===== src/rtl/attn_seq_pkg.sv =====
// Shared definitions for the attention instruction sequencer:
// inst bit positions, FSM state encoding and normalization sub-steps.
package attn_seq_pkg;

    localparam int INST_W        = 20;
    localparam int B_SFP_PMEM_WR = 19;
    localparam int B_ACC         = 18;
    localparam int B_DIV         = 17;
    localparam int B_OFIFO_RD    = 16;
    localparam int B_QKMEM_ADD   = 12;
    localparam int B_PMEM_ADD    = 8;
    localparam int B_EXECUTE     = 7;
    localparam int B_LOAD        = 6;
    localparam int B_QMEM_RD     = 5;
    localparam int B_QMEM_WR     = 4;
    localparam int B_KMEM_RD     = 3;
    localparam int B_KMEM_WR     = 2;
    localparam int B_PMEM_RD     = 1;
    localparam int B_PMEM_WR     = 0;
    localparam int ADD_FIELD_W   = 4;

    typedef enum logic [3:0] {
        ST_IDLE,
        ST_QWR,
        ST_KWR,
        ST_GAP,
        ST_LOAD,
        ST_SETTLE1,
        ST_EXEC,
        ST_SETTLE2,
        ST_OFIFO,
        ST_NORM,
        ST_DONE
    } seq_state_t;

    typedef enum logic [1:0] {
        NS_ACC,
        NS_WAIT,
        NS_DIV,
        NS_WB
    } norm_step_t;

endpackage


===== src/rtl/phase_timer.sv =====
// Loadable down-counter; o_tc is high while the count sits at zero.
// Loading N gives a phase of N+1 cycles ending on the tc cycle.
module phase_timer #(
    parameter int W = 8
) (
    input  logic         i_clk,
    input  logic         i_reset,
    input  logic         i_load,
    input  logic [W-1:0] i_load_val,
    output logic         o_tc
);

    logic [W-1:0] r_cnt;

    always_ff @(posedge i_clk or negedge i_reset) begin
        if (!i_reset) begin
            r_cnt <= '0;
        end else if (i_load) begin
            r_cnt <= i_load_val;
        end else if (r_cnt != '0) begin
            r_cnt <= r_cnt - W'(1);
        end
    end

    assign o_tc = (r_cnt == '0);

endmodule


===== src/rtl/attn_inst_sequencer.sv =====
// Drives fullchip inst/mem_in through one attention pass (Q/K write, load,
// execute, OFIFO->PMEM, optional normalization). i_reset is active-low.
//
// state    | meaning
// IDLE     | waiting for start, rejects illegal nq
// QWR/KWR  | host Q / K vectors written into qmem / kmem
// GAP      | idle gap after K write
// LOAD     | kmem read into the array, load held high
// SETTLE1/2| idle settle after load / after execute
// EXEC     | one execute per Q vector
// OFIFO    | ofifo rows moved into pmem
// NORM     | ACC, WAIT, DIV, WB per pmem row
// DONE     | one-cycle done pulse
module attn_inst_sequencer #(
    parameter int BW         = 8,
    parameter int PR         = 8,
    parameter int COL        = 8,
    parameter int ADDR_W     = 4,
    parameter int GAP_CYC    = 2,
    parameter int SETTLE_CYC = 10
) (
    input  logic               i_clk,
    input  logic               i_reset,
    input  logic               i_start,
    input  logic [ADDR_W:0]    i_nq,
    input  logic               i_norm_en,
    input  logic               i_abort,
    input  logic               i_in_valid,
    input  logic [PR*BW-1:0]   i_in_data,
    output logic               o_in_ready,
    output logic [PR*BW-1:0]   o_mem_in,
    output logic [19:0]        o_inst,
    output logic               o_busy,
    output logic               o_done,
    output logic               o_err
);

    import attn_seq_pkg::*;

    localparam int NQ_W    = ADDR_W + 1;
    localparam int IDX_W   = $clog2(COL + (1 << ADDR_W) + 3);
    localparam int TMR_MAX = (SETTLE_CYC > COL + 2) ?
                             ((SETTLE_CYC > GAP_CYC) ? SETTLE_CYC : GAP_CYC) :
                             ((COL + 2 > GAP_CYC) ? COL + 2 : GAP_CYC);
    localparam int TMR_W   = $clog2(TMR_MAX + 1);

    seq_state_t          r_state, w_state_nx;
    norm_step_t          r_step, w_step_nx;
    logic [IDX_W-1:0]    r_idx, w_idx_nx;
    logic [NQ_W-1:0]     r_nq;
    logic                r_norm_en;
    logic [INST_W-1:0]   r_inst, w_inst;
    logic [PR*BW-1:0]    r_mem_in, w_mem_in;
    logic                r_busy, w_busy;
    logic                r_done, w_done;
    logic                r_err, w_err;
    logic                w_accept;
    logic                w_nq_bad;
    logic                w_last_nq;
    logic                w_last_col;
    logic                w_tmr_load;
    logic [TMR_W-1:0]    w_tmr_val;
    logic                w_tmr_tc;

    phase_timer #(.W(TMR_W)) u_phase_timer (
        .i_clk      (i_clk),
        .i_reset    (i_reset),
        .i_load     (w_tmr_load),
        .i_load_val (w_tmr_val),
        .o_tc       (w_tmr_tc)
    );

    assign w_nq_bad   = (i_nq == '0) || (i_nq > NQ_W'(1 << ADDR_W));
    assign w_last_nq  = (r_idx == IDX_W'(r_nq) - IDX_W'(1));
    assign w_last_col = (r_idx == IDX_W'(COL - 1));
    assign o_in_ready = (r_state == ST_QWR) || (r_state == ST_KWR);

    always_comb begin
        w_state_nx = r_state;
        w_step_nx  = r_step;
        w_idx_nx   = r_idx;
        w_inst     = '0;
        w_mem_in   = r_mem_in;
        w_busy     = 1'b1;
        w_done     = 1'b0;
        w_err      = 1'b0;
        w_accept   = 1'b0;
        w_tmr_load = 1'b0;
        w_tmr_val  = '0;

        case (r_state)
            ST_IDLE: begin
                w_busy = 1'b0;
                if (i_start) begin
                    if (w_nq_bad) begin
                        w_err = 1'b1;
                    end else begin
                        w_accept   = 1'b1;
                        w_state_nx = ST_QWR;
                        w_idx_nx   = '0;
                    end
                end
            end
            ST_QWR: begin
                if (i_in_valid) begin
                    w_inst[B_QMEM_WR]                     = 1'b1;
                    w_inst[B_QKMEM_ADD +: ADD_FIELD_W]    = ADD_FIELD_W'(r_idx);
                    w_mem_in                              = i_in_data;
                    w_idx_nx                              = r_idx + IDX_W'(1);
                    if (w_last_nq) begin
                        w_state_nx = ST_KWR;
                        w_idx_nx   = '0;
                    end
                end
            end
            ST_KWR: begin
                if (i_in_valid) begin
                    w_inst[B_KMEM_WR]                     = 1'b1;
                    w_inst[B_QKMEM_ADD +: ADD_FIELD_W]    = ADD_FIELD_W'(r_idx);
                    w_mem_in                              = i_in_data;
                    w_idx_nx                              = r_idx + IDX_W'(1);
                    if (w_last_col) begin
                        w_state_nx = ST_GAP;
                        w_idx_nx   = '0;
                        w_tmr_load = 1'b1;
                        w_tmr_val  = TMR_W'(GAP_CYC - 1);
                    end
                end
            end
            ST_GAP: begin
                if (w_tmr_tc) begin
                    w_state_nx = ST_LOAD;
                    w_idx_nx   = '0;
                    w_tmr_load = 1'b1;
                    w_tmr_val  = TMR_W'(COL + 1);
                end
            end
            ST_LOAD: begin
                // first and last load cycles carry no kmem read
                w_inst[B_LOAD] = 1'b1;
                if ((r_idx != '0) && (r_idx <= IDX_W'(COL))) begin
                    w_inst[B_KMEM_RD]                  = 1'b1;
                    w_inst[B_QKMEM_ADD +: ADD_FIELD_W] = ADD_FIELD_W'(r_idx - IDX_W'(1));
                end
                w_idx_nx = r_idx + IDX_W'(1);
                if (w_tmr_tc) begin
                    w_state_nx = ST_SETTLE1;
                    w_idx_nx   = '0;
                    w_tmr_load = 1'b1;
                    w_tmr_val  = TMR_W'(SETTLE_CYC - 1);
                end
            end
            ST_SETTLE1: begin
                if (w_tmr_tc) begin
                    w_state_nx = ST_EXEC;
                    w_idx_nx   = '0;
                end
            end
            ST_EXEC: begin
                w_inst[B_EXECUTE]                  = 1'b1;
                w_inst[B_QMEM_RD]                  = 1'b1;
                w_inst[B_QKMEM_ADD +: ADD_FIELD_W] = ADD_FIELD_W'(r_idx);
                w_idx_nx                           = r_idx + IDX_W'(1);
                if (w_last_nq) begin
                    w_state_nx = ST_SETTLE2;
                    w_idx_nx   = '0;
                    w_tmr_load = 1'b1;
                    w_tmr_val  = TMR_W'(SETTLE_CYC - 1);
                end
            end
            ST_SETTLE2: begin
                if (w_tmr_tc) begin
                    w_state_nx = ST_OFIFO;
                    w_idx_nx   = '0;
                end
            end
            ST_OFIFO: begin
                w_inst[B_OFIFO_RD]                = 1'b1;
                w_inst[B_PMEM_WR]                 = 1'b1;
                w_inst[B_PMEM_ADD +: ADD_FIELD_W] = ADD_FIELD_W'(r_idx);
                w_idx_nx                          = r_idx + IDX_W'(1);
                if (w_last_nq) begin
                    w_idx_nx   = '0;
                    w_step_nx  = NS_ACC;
                    w_state_nx = r_norm_en ? ST_NORM : ST_DONE;
                end
            end
            ST_NORM: begin
                w_inst[B_PMEM_ADD +: ADD_FIELD_W] = ADD_FIELD_W'(r_idx);
                case (r_step)
                    NS_ACC: begin
                        w_inst[B_PMEM_RD] = 1'b1;
                        w_inst[B_ACC]     = 1'b1;
                        w_step_nx         = NS_WAIT;
                    end
                    NS_WAIT: w_step_nx = NS_DIV;
                    NS_DIV: begin
                        w_inst[B_DIV] = 1'b1;
                        w_step_nx     = NS_WB;
                    end
                    default: begin
                        w_inst[B_SFP_PMEM_WR] = 1'b1;
                        w_step_nx             = NS_ACC;
                        w_idx_nx              = r_idx + IDX_W'(1);
                        if (w_last_nq) begin
                            w_state_nx = ST_DONE;
                            w_idx_nx   = '0;
                        end
                    end
                endcase
            end
            ST_DONE: begin
                w_busy     = 1'b0;
                w_done     = 1'b1;
                w_state_nx = ST_IDLE;
            end
            default: begin
                w_busy     = 1'b0;
                w_state_nx = ST_IDLE;
            end
        endcase

        // abort wins over any beat or phase step taken this cycle
        if (i_abort && (r_state != ST_IDLE)) begin
            w_state_nx = ST_IDLE;
            w_idx_nx   = '0;
            w_step_nx  = NS_ACC;
            w_inst     = '0;
            w_mem_in   = '0;
            w_busy     = 1'b0;
            w_done     = 1'b0;
            w_tmr_load = 1'b0;
        end
    end

    always_ff @(posedge i_clk or negedge i_reset) begin
        if (!i_reset) begin
            r_state   <= ST_IDLE;
            r_step    <= NS_ACC;
            r_idx     <= '0;
            r_nq      <= '0;
            r_norm_en <= 1'b0;
            r_inst    <= '0;
            r_mem_in  <= '0;
            r_busy    <= 1'b0;
            r_done    <= 1'b0;
            r_err     <= 1'b0;
        end else begin
            r_state  <= w_state_nx;
            r_step   <= w_step_nx;
            r_idx    <= w_idx_nx;
            r_inst   <= w_inst;
            r_mem_in <= w_mem_in;
            r_busy   <= w_busy;
            r_done   <= w_done;
            r_err    <= w_err;
            if (w_accept) begin
                r_nq      <= i_nq;
                r_norm_en <= i_norm_en;
            end
        end
    end

    assign o_inst   = r_inst;
    assign o_mem_in = r_mem_in;
    assign o_busy   = r_busy;
    assign o_done   = r_done;
    assign o_err    = r_err;

endmodule

===== config.mk =====
export PLATFORM = asap7
export DESIGN_NAME = attn_inst_sequencer
export DESIGN_NICKNAME = d
export VERILOG_FILES = /design/src/rtl/attn_seq_pkg.sv /design/src/rtl/phase_timer.sv /design/src/rtl/attn_inst_sequencer.sv
export SDC_FILE = /design/constraint.sdc
export NUM_CORES = 1
export LEC_CHECK = 0
export BUFFER_PORTS_ARGS = -buffer_cell BUFx2_ASAP7_75t_R
export CORE_ASPECT_RATIO = 2
export CORE_MARGIN = 1
export CORE_UTILIZATION = 49
export CORNER = BC
export CTS_CLUSTER_DIAMETER = 8
export DETAILED_ROUTE_END_ITERATION = 10
export GPL_TIMING_DRIVEN = 0
export PLACE_DENSITY = 0.86
export SLEW_MARGIN = 20
export SYNTH_ARGS = -nofsm -noshare
export SYNTH_HDL_FRONTEND = slang
export SYNTH_SLANG_ARGS = --single-unit

===== constraint.sdc =====
# times in ps, capacitances in fF
create_clock -name i_clk -period 190 [get_ports i_clk]
set_input_delay 0 -clock i_clk [delete_from_list [all_inputs] [get_ports i_clk]]
set_output_delay 0 -clock i_clk [all_outputs]
set_load 10 [all_outputs]

==> results of run 1 <==
==> logic make-up after synthesis <==
logic type             count (synthesis)  synth area share, %
AND/OR/NAND/NOR                      171                 20.7
buffers and inverters                138                 10.1
AO/OA/AOI/OAI                        120                 15.9
flip-flops                           105                 51.1
XOR/XNOR                              10                 2.12
other                                  1               0.0562
==> worst max-delay path: stages, from the launching register on <==
cell         delay [ps]
DFFASRHQNx1          58
AND4x2               40
OA21x2               20
OR3x2                18
AND4x2               29
AND4x1               23
AO221x1              16
==> path summary, 6_finish.rpt <==
check | endpoint | slack [ps]
min in group asynchronous | o_mem_in[47] | 5
hold / removal | o_mem_in[57] | 2
setup / recovery | r_idx[3] | -27
hold reg to reg | o_mem_in[10] | 50
max in group asynchronous | o_mem_in[27] | 80
setup reg to reg | r_idx[3] | -27
==> per-layer routing <==
metal	global-route usage [%]	up-vias
M5	5.23	2
M3	32.8	1103
M4	3.12	186
M2	26.7	4279
M7	0	-
M1	-	2787
M6	0	0
==> area by class of cell <==
cell class	instances	area, um^2	share of cell area (%)
Sequential cell	105	39.8	32.1
Buffer	35	5.42	4.37
Inverter	103	4.61	3.72
Tap cell	130	3.79	3.06
Timing Repair Buffer	430	33.4	26.9
Multi-Input combinational cell	301	30.7	24.8
Clock buffer	15	1.62	1.31
Tie cell	105	4.59	3.70
Clock inverter	1	0.102	0.0823
==> through the flow <==
stage / total power, W / setup WS [ps] / hold WS, ps / area, um^2
2_1_floorplan: 0.00402 / -17.5 / -16.9 / 82.6
3_3_place_gp: 0.00456 / -25.7 / 13.0 / 98.1
4_1_cts: 0.00552 / -20.9 / -5.84 / 119
3_5_place_dp: 0.00458 / -27.2 / 7.70 / 98.8
6_report: 0.00597 / -27.5 / 1.54 / 124
5_1_grt: 0.00605 / -29.3 / -1.44 / 124
==> cell usage in the layout (no fill, tap or decap), drive strengths merged <==
| cell | instances |
|---|---|
| DFFASRHQN | 105 |
| TIEHI | 105 |
| NOR2 | 16 |
| AO32 | 5 |
| NAND2 | 10 |
| AO21 | 87 |
| AOI21 | 2 |
| AND4 | 19 |
| NAND3 | 1 |
| OR3 | 6 |
| OA211 | 5 |
| OR5 | 3 |
| OA22 | 1 |
| AO221 | 6 |
| XOR2 | 3 |
| XNOR2 | 7 |
| OA31 | 2 |
| AND3 | 84 |
| OAI21 | 5 |
| AND5 | 3 |
| OA21 | 6 |
| OR4 | 4 |
| NOR3 | 1 |
| AND2 | 22 |
| AOI211 | 1 |
| BUF | 480 |
| INV | 104 |
| OR2 | 2 |
==> sequential cells by signal, summed over array words and instances, names as in the netlist <==
signal               cells
o_busy                   1
r_state                  4
u_phase_timer.r_cnt      4
o_err                    1
o_mem_in                64
r_nq                     5
r_norm_en                1
o_inst                  17
o_done                   1
r_step                   2
r_idx                    5
==> repair_timing <==
action | in CTS | in global routing
gates cloned | 4 | 3
pin swaps | 29 | 22
gates resized for setup | 51 | 38
hold buffers | 198 | 31
setup buffers | 26 | 5
endpoints found under the setup margin | 83 | 89
hold endpoints to repair | 133 | 31
==> where the power goes <==
group          switching [W]  internal (W)  leakage (nW)
Combinational        0.00238       0.00181          53.3
Clock               0.000276      0.000204          1.32
Sequential          0.000158       0.00113          11.4
==> results.cfg, run 1 <==
[status]
run_status = complete, but fails checks
failed_checks = setup timing

[finish]
fillers = 465
synthToLayoutAreaGrowth_pct = 59.3
post_layout_nonfiller_instances = 1225
drive_gt1_share_pct = 53.2
final_core_util_pct = 79.8
number_of_nets_in_the_layout = 1165
antennaDiodeCount = 0

[grt]
final_global_route_overflow_total = 0
grt_pass1_wl_um = 3840
largest_net_degree_at_the_start_of_global_routing = 53
global_route.usage.total_pct = 14.1
via_count_of_the_first_global_routing_pass = 7190

[worst_setup_path]
required_ps = 228
critPathLaunch = u_phase_timer.r_cnt[1]
cp.arrival_ps = 255
r2r.worst_path.cells = 6
worst-setup-path-type = reg -> reg
crit_path_end_kind = flip-flop
startpoint_type = flip-flop
regToRegStartpoint = u_phase_timer.r_cnt[1]
crit_path_max_fanout = 5

[detailed_routing]
drt_first_pass_iters = 4
drt-vias-per-instance = 6.82
wl_per_instance_um = 2.41
m2_length_um = 753
drc_errors_left = 0
drt_wl_total_um = 2950
drt_iter0_markers = 359
vias = 8357
postRouteAntennaNets = 0
m4WireLength_um = 427
m3_wirelength_um = 1560

[synthesis]
synthDominantCellAreaShare_pct = 51.1
netlist_area_um2 = 77.8
synth_seq_cells = 105
synth_common_cells = DFFASRHQNx1 (105), INVx1 (103), AND3x1 (83)
synth_sequential_area_ratio_pct = 51.1
ys_warn_count = 1
synth_ff_type = DFFASRHQNx1
synthesis.instances = 545
synth_largest_area_cell = DFFASRHQNx1
ys_async_sr_fraction_pct = 100
unique_masters_post_synth = 39
ys_top_cells_by_area = DFFASRHQNx1 (51%), AND3x1 (9.3%), INVx1 (5.8%)
avgSynthCellArea_um2 = 0.143
synthMostInstantiatedCell = DFFASRHQNx1

[hold_path]
hp-start = i_in_data[57]
holdPathStages = 5
timing.hold.worst.class = in -> reg

[timing]
drv_slew = 0
hold_violations = 0
setup_viol_count_final = 80
finClkSkew_ps = 3.72
worst_slew_pin_slew_ps = 102
clock.fmax_ghz = 4.60
final.setup.tns_ps = -1538
slew-limit-headroom_pct = 68.2
ratio_of_final_minimum_period_to_clock_period_pct = 114
timing.final.crit_period_ps = 217
setup_ws_final_ps = -27.5
rsz0062_at_grt = yes

[floorplanning]
initial_utilization_pct = 50.1
coreArea_um2 = 155
pin_count = 163
floorplan.die.width_um = 10.9
fp.dieArea_um2 = 216
num_rows = 65
die_height_um = 19.8

[power_and_ir_drop]
leakage_power_nw = 66.0
vdd.ir_drop.worst_uv = 14300
power_density_mw_per_mm2 = 48100

[cts]
cts-root-to-sink-buffers = 2
cts_num_sinks = 105
number_of_cts_inserted_buffers = 9
cts_tree = built
clkTransAtPathRegs_ps = 22
worst_skew_pair.late_latency_ps = 50
clock-root-buffer = BUFx4
htree_levels = 3

[place]
placed_cells_incl_taps = 942
gp_congestion = 0.576
dp.final_hpwl_um = 1410
port_buffer_count = 161

[flow_run]
max_cap_violations = 0
Power figures use the tool's default switching activity.
==> run 2, diff against run 1 <==
CORE_UTILIZATION = 50   (was 49)
CTS_BUF_LIST = BUFx4_ASAP7_75t_R   (was default)
PLACE_DENSITY = 0.87   (was 0.86)
REMOVE_ABC_BUFFERS = 1   (was default)
==> run 2 against run 1 <==
  * The run still ends with setup timing unresolved
  * Global-route usage shrank 0.44 points
  * Register-to-register slack lost 7 ps
  * Worst setup slack lost 7.4 ps
  * Combinational power grew 5.0%
  * Total power grew 2.4%
  * Clock skew grew 1.4 ps
  * Largest cell class unchanged
  * Largest power group unchanged
==> results.cfg, run 2 (synthesis results as in run 1) <==
[status]
run_status = complete, but fails checks
failed_checks = setup timing

[finish]
drive_gt1_share_pct = 53.7
antennaDiodeCount = 0
largest_register_ffs = 64
post_layout_nonfiller_instances = 1235
commonest_non_fill_non_tap_cell_in_the_layout = BUFx2
layout.cells.most_common_list = BUFx2 (391), DFFASRHQNx1 (105), TIEHIx1 (105)
number_of_nets_in_the_layout = 1176
fillers = 593
synthToLayoutAreaGrowth_pct = 61.5

[power_and_ir_drop]
vdd.ir_drop.worst_uv = 12100
power_density_mw_per_mm2 = 48600
leakage_power_nw = 67.5
fin_total_pwr_w = 0.00611

[worst_setup_path]
number_of_buffers_and_inverters_on_the_critical_path = 3
crit_family = buffers and inverters
crit_path_end_kind = flip-flop
timing.critical_path.slowest_stage_cell = DFFASRHQNx1
regToRegStartpoint = r_state[1]
cp.arrival_ps = 263
required_ps = 228
critical_path.cell_chain = BUFx3 > XOR2x2 > AND3x4 > AO21x2 > BUFx12f > BUFx12f > AND3x1 > AO21x1
timing.critical_path.slowest_cell_delay_ps = 47
worst-setup-path-type = reg -> reg
startpoint_type = flip-flop
critical-path-top-cell-by-count = BUFx12f
crit_path_max_fanout = 7
critPathLaunch = r_state[1]

[cts]
worst_skew_pair.late_latency_ps = 52
clkTransAtPathRegs_ps = 23
clock-root-buffer = BUFx4
cts-root-to-sink-buffers = 2
cts_num_sinks = 105
cts_tree = built
number_of_cts_inserted_buffers = 9
htree_levels = 3

[timing]
setup_viol_count_final = 89
drv_slew = 0
finClkSkew_ps = 5.13
hold_violations = 0
ratio_of_final_minimum_period_to_clock_period_pct = 118
worst_slew_pin_slew_ps = 114
clock.fmax_ghz = 4.45
rsz0062_at_grt = yes
timing.final.crit_period_ps = 225
setup_ws_final_ps = -34.9
slew-limit-headroom_pct = 64.5

[detailed_routing]
drt_wl_total_um = 2730
wl_per_instance_um = 2.21
drc_errors_left = 0
drt_first_pass_iters = 4
vias = 8047
drt_iter0_markers = 302
postRouteAntennaNets = 0
drt-vias-per-instance = 6.52

[floorplanning]
num_rows = 65
initial_utilization_pct = 50.7
die_height_um = 19.6
fp.dieArea_um2 = 213
floorplan.die.width_um = 10.8
coreArea_um2 = 154
pin_count = 163

[hold_path]
hp-start = i_in_data[5]
timing.hold.worst.class = in -> reg

[flow_run]
max_cap_violations = 0

[grt]
global_route.usage.total_pct = 13.6
via_count_of_the_first_global_routing_pass = 7240
largest_net_degree_at_the_start_of_global_routing = 50
final_global_route_overflow_total = 0
grt_pass1_wl_um = 3600

[place]
detailedPlace.worstSlack_ps = -141
placed_cells_incl_taps = 913
gp_congestion = 0.546
dp.final_hpwl_um = 1160
port_buffer_count = 162
==> run 2: final timing paths <==
kind                                endpoint  cells after the start  slack, ps
max in group asynchronous       o_mem_in[19]                      8         83
worst max-delay path            o_mem_in[21]                      8        -35
worst max register to register  o_mem_in[21]                      8        -35
min in group asynchronous       o_mem_in[44]                      6         11
worst min-delay path             o_mem_in[5]                      6          5
worst min register to register  o_mem_in[56]                      2         48
==> run 2: worst register-to-register path, stage delays in order (launching register included) <==
cell,delay [ps]
DFFASRHQNx1,47
BUFx3,19
XOR2x2,28
AND3x4,21
AO21x2,22
BUFx12f,17
BUFx12f,24
AND3x1,20
AO21x1,14
==> run 2: cell type report <==
class	count	area (um^2)	share of cell area, %
Clock buffer	9	0.919	0.730
Clock inverter	6	0.744	0.591
Tap cell	130	3.79	3.01
Sequential cell	105	39.8	31.7
Tie cell	105	4.59	3.65
Multi-Input combinational cell	311	32.3	25.7
Inverter	103	4.61	3.66
Timing Repair Buffer	466	39.0	31.0
==> run 2: stage by stage <==
step / util (%) / instance area, um^2 / hold WS [ps] / TNS (ps)
after floorplan: - / 79.0 / -16.9 / -10493
after global placement: 61.6 / 94.6 / 13.1 / -13302
after detailed placement: 62.8 / 96.4 / 3.67 / -8809
after CTS: 78.1 / 120 / -8.09 / -1396
after global routing: 81.9 / 126 / 0.971 / -2389
final: 81.9 / 126 / 4.65 / -2245
==> run 2: repair_timing <==
action                     4_1_cts  5_1_grt
setup buffers                   39       15
pin swaps                       43       32
hold buffers                   197       34
hold endpoints to repair       135       34
resized for setup               54       22
gates cloned                    15        8
setup endpoints to repair      100       90
==> run 2: where the power goes <==
group          total (W)  internal [W]  switching [W]
registers        0.00128       0.00113       0.000148
clock network   0.000430      0.000136       0.000294
logic            0.00440       0.00198        0.00242
==> run 2: per-layer routing <==
layer,global-route usage (%),routed length (um),up-vias
M1,-,-,2821
M2,26.9,698,4168
M3,30.5,1480,898
M4,3.84,390,160
M5,4.51,157,0
M6,0,0,0
M7,0,0,-
==> run 3, diff against run 2 <==
SYNTH_HIERARCHICAL = 1   (was default)
SYNTH_MINIMUM_KEEP_SIZE = 0   (was default)
==> run 3 against run 2 <==
  * The flow still finishes with violations (setup timing)
  * Register-to-register slack worse by 29 ps
  * Hold slack worse by 1.8 ps
  * Synthesized area is 0.69% lower
  * Cell count shrank 0.89%
  * Non-clock buffer count decreased by 18
  * Synthesized cell count is 0.18% higher
  * Sequential share of layout area up 0.56 points
  * Count of clock-buffer cells in the layout is 1 higher
  * Die area fell by 0.58%
  * Wire length up 25%
  * Combinational power is 2% lower
  * Largest cell class unchanged
==> results.cfg, run 3 <==
[place]
dp.final_hpwl_um = 1260
placed_cells_incl_taps = 908
gp_congestion = 0.552
detailedPlace.worstSlack_ps = -217
port_buffer_count = 162

[worst_setup_path]
timing.critical_path.slowest_cell_delay_ps = 59
critical-path-top-cell-by-count = AND2x4
required_ps = 229
number_of_buffers_and_inverters_on_the_critical_path = 1
crit_path_max_fanout = 5
worst-setup-path-type = reg -> reg
timing.critical_path.slowest_stage_cell = DFFASRHQNx1
crit_path_end_kind = flip-flop
crit_family = simple AND/OR/NAND/NOR gates
critical_path.cell_chain = XNOR2x1 > AND5x1 > OR3x2 > AND2x4 > AO221x1 > AND2x4 > INVx4 > AND5x2 > AO221x2
cp.arrival_ps = 293
startpoint_type = flip-flop

[detailed_routing]
drt_first_pass_iters = 4
vias = 9112
top_layer_used = M6
wl_per_instance_um = 2.79
m3_wirelength_um = 1730
drt_iter0_markers = 352
m2_length_um = 759
drt-vias-per-instance = 7.44
drt_wl_total_um = 3420
m4WireLength_um = 664
drc_errors_left = 0
postRouteAntennaNets = 0

[timing]
finClkSkew_ps = 5.19
setup_ws_final_ps = -63.6
drv_slew = 0
slew-limit-headroom_pct = 51.1
timing.final.crit_period_ps = 254
rsz0062_at_grt = yes
hold_violations = 0
ratio_of_final_minimum_period_to_clock_period_pct = 133
setup_viol_count_final = 85
final.setup.tns_ps = -2837
clock.fmax_ghz = 3.94
worst_slew_pin_slew_ps = 156

[grt]
final_global_route_overflow_total = 0
largest_net_degree_at_the_start_of_global_routing = 49
global_route.usage.total_pct = 17.5
via_count_of_the_first_global_routing_pass = 7830
grt_pass1_wl_um = 4510

[synthesis]
synthesis.instances = 546
synth_seq_cells = 105
ys_top_cells_by_area = DFFASRHQNx1 (51%), AO21x1 (10%), AND3x1 (6.1%)
synthMostInstantiatedCell = DFFASRHQNx1
ys_async_sr_fraction_pct = 100
synth_largest_area_cell = DFFASRHQNx1
ys_warn_count = 33
synthDominantCellAreaShare_pct = 51.5
netlist_area_um2 = 77.3
unique_masters_post_synth = 42
synth_sequential_area_ratio_pct = 51.5
avgSynthCellArea_um2 = 0.142
synth_common_cells = DFFASRHQNx1 (105), INVx1 (101), AO21x1 (88)
synth_ff_type = DFFASRHQNx1

[finish]
fillers = 422
final_core_util_pct = 81.8
layout.cells.most_common_list = BUFx2 (388), DFFASRHQNx1 (105), TIEHIx1 (105)
synthToLayoutAreaGrowth_pct = 59.9
antennaDiodeCount = 0
commonest_non_fill_non_tap_cell_in_the_layout = BUFx2
post_layout_nonfiller_instances = 1224
multi_input_comb_area_um2 = 34.0
drive_gt1_share_pct = 52.5
number_of_nets_in_the_layout = 1167
largest_register_ffs = 64
sequential_cell_area_um2 = 39.8

[cts]
htree_levels = 3
cts_tree = built
number_of_cts_inserted_buffers = 9
worst_skew_pair.late_latency_ps = 53
clkTransAtPathRegs_ps = 25
clock-root-buffer = BUFx4
cts-root-to-sink-buffers = 2
cts_num_sinks = 105

[flow_run]
max_cap_violations = 0

[status]
run_status = complete, but fails checks
failed_checks = setup timing

[hold_path]
timing.hold.worst.class = in -> reg

[floorplanning]
fp.dieArea_um2 = 211
initial_utilization_pct = 51.1
die_height_um = 19.6
pin_count = 163
num_rows = 64
floorplan.die.width_um = 10.8
coreArea_um2 = 151

[power_and_ir_drop]
fin_total_pwr_w = 0.00597
vdd.ir_drop.worst_uv = 13500
power_density_mw_per_mm2 = 48300
leakage_power_nw = 66.3
## run 3: changes by cell type after synthesis, sizes merged, moves of 2 or more
cell / previous run / this run
AND3: 84 / 54
OA211: 5 / 33
AND4: 19 / 8
NOR2: 16 / 24
AND2: 22 / 18
AND5: 3 / 7
AO32: 5 / 1
AO21: 87 / 90
OAI22: 0 / 3
AO221: 6 / 4
NAND2: 10 / 12
## run 3: kinds of logic after synthesis
logic type / Yosys count / synth area share (%)
DFF: 105 / 51.5
xor gates and xnor gates: 12 / 2.53
AOI/OAI and AO/OA: 147 / 19.3
and+or+nand+nor: 141 / 17.0
buffers and inverters: 138 / 9.52
other: 3 / 0.170
## run 3: area by class of cell
class | count | area share (%)
Tie cell | 107 | 3.79
Clock buffer | 10 | 0.826
Inverter | 103 | 3.75
Clock inverter | 5 | 0.248
Sequential cell | 105 | 32.2
Tap cell | 128 | 3.02
Timing Repair Buffer | 448 | 28.7
Multi-Input combinational cell | 318 | 27.5
## run 3: where the power goes
part           internal [W]  switching (W)  leakage, nW  total, W
combinational       0.00181        0.00251         54.3   0.00432
sequential          0.00106       0.000168         11.1   0.00123
clock              0.000136       0.000287        0.940  0.000423
## run 3: final timing paths
path | start | cells past startpoint | slack [ps] | to
max reg2reg | r_nq[2] | 9 | -64 | u_phase_timer/r_cnt[2]
min reg2reg | o_mem_in[9] | 2 | 49 | o_mem_in[9]
min in group asynchronous | i_reset | 6 | 10 | o_mem_in[48]
max | r_nq[2] | 9 | -64 | u_phase_timer/r_cnt[2]
min | i_in_data[36] | 5 | 3 | o_mem_in[36]
max in group asynchronous | i_reset | 8 | 91 | o_done
## run 3: stage by stage
step | instance area, um^2 | hold WS (ps)
after floorplan | 79.0 | -16.9
after CTS | 121 | -7.87
after global routing | 124 | 1.82
after detailed placement | 95.6 | 4.40
after global placement | 94.6 | 12.8
final | 124 | 2.85
## run 3: worst reg2reg max path, delay by kind of cell (launching register included)
family                    cells  stage delay, ps
xor gates and xnor gates      1              24
AOI/OAI and AO/OA             2              44
buffers and inverters         1               7
DFF                           1              59
and+or+nand+nor               5             105
## run 3: metal layers
| layer | vias to the layer above | global-route usage, % |
|---|---|---|
| M7 | - | 0 |
| M5 | 6 | 8.31 |
| M2 | 4551 | 33.8 |
| M3 | 1483 | 37.5 |
| M4 | 261 | 6.02 |
| M6 | 0 | 0 |
| M1 | 2811 | - |
## run 3: what timing repair did
item / CTS / global route
resized for setup: 53 / 9
hold buffers: 199 / 29
gates cloned: 18 / 0
endpoints found under the hold margin: 148 / 29
pin swaps: 71 / 29
setup buffers: 52 / 6
setup endpoints to repair: 97 / 86
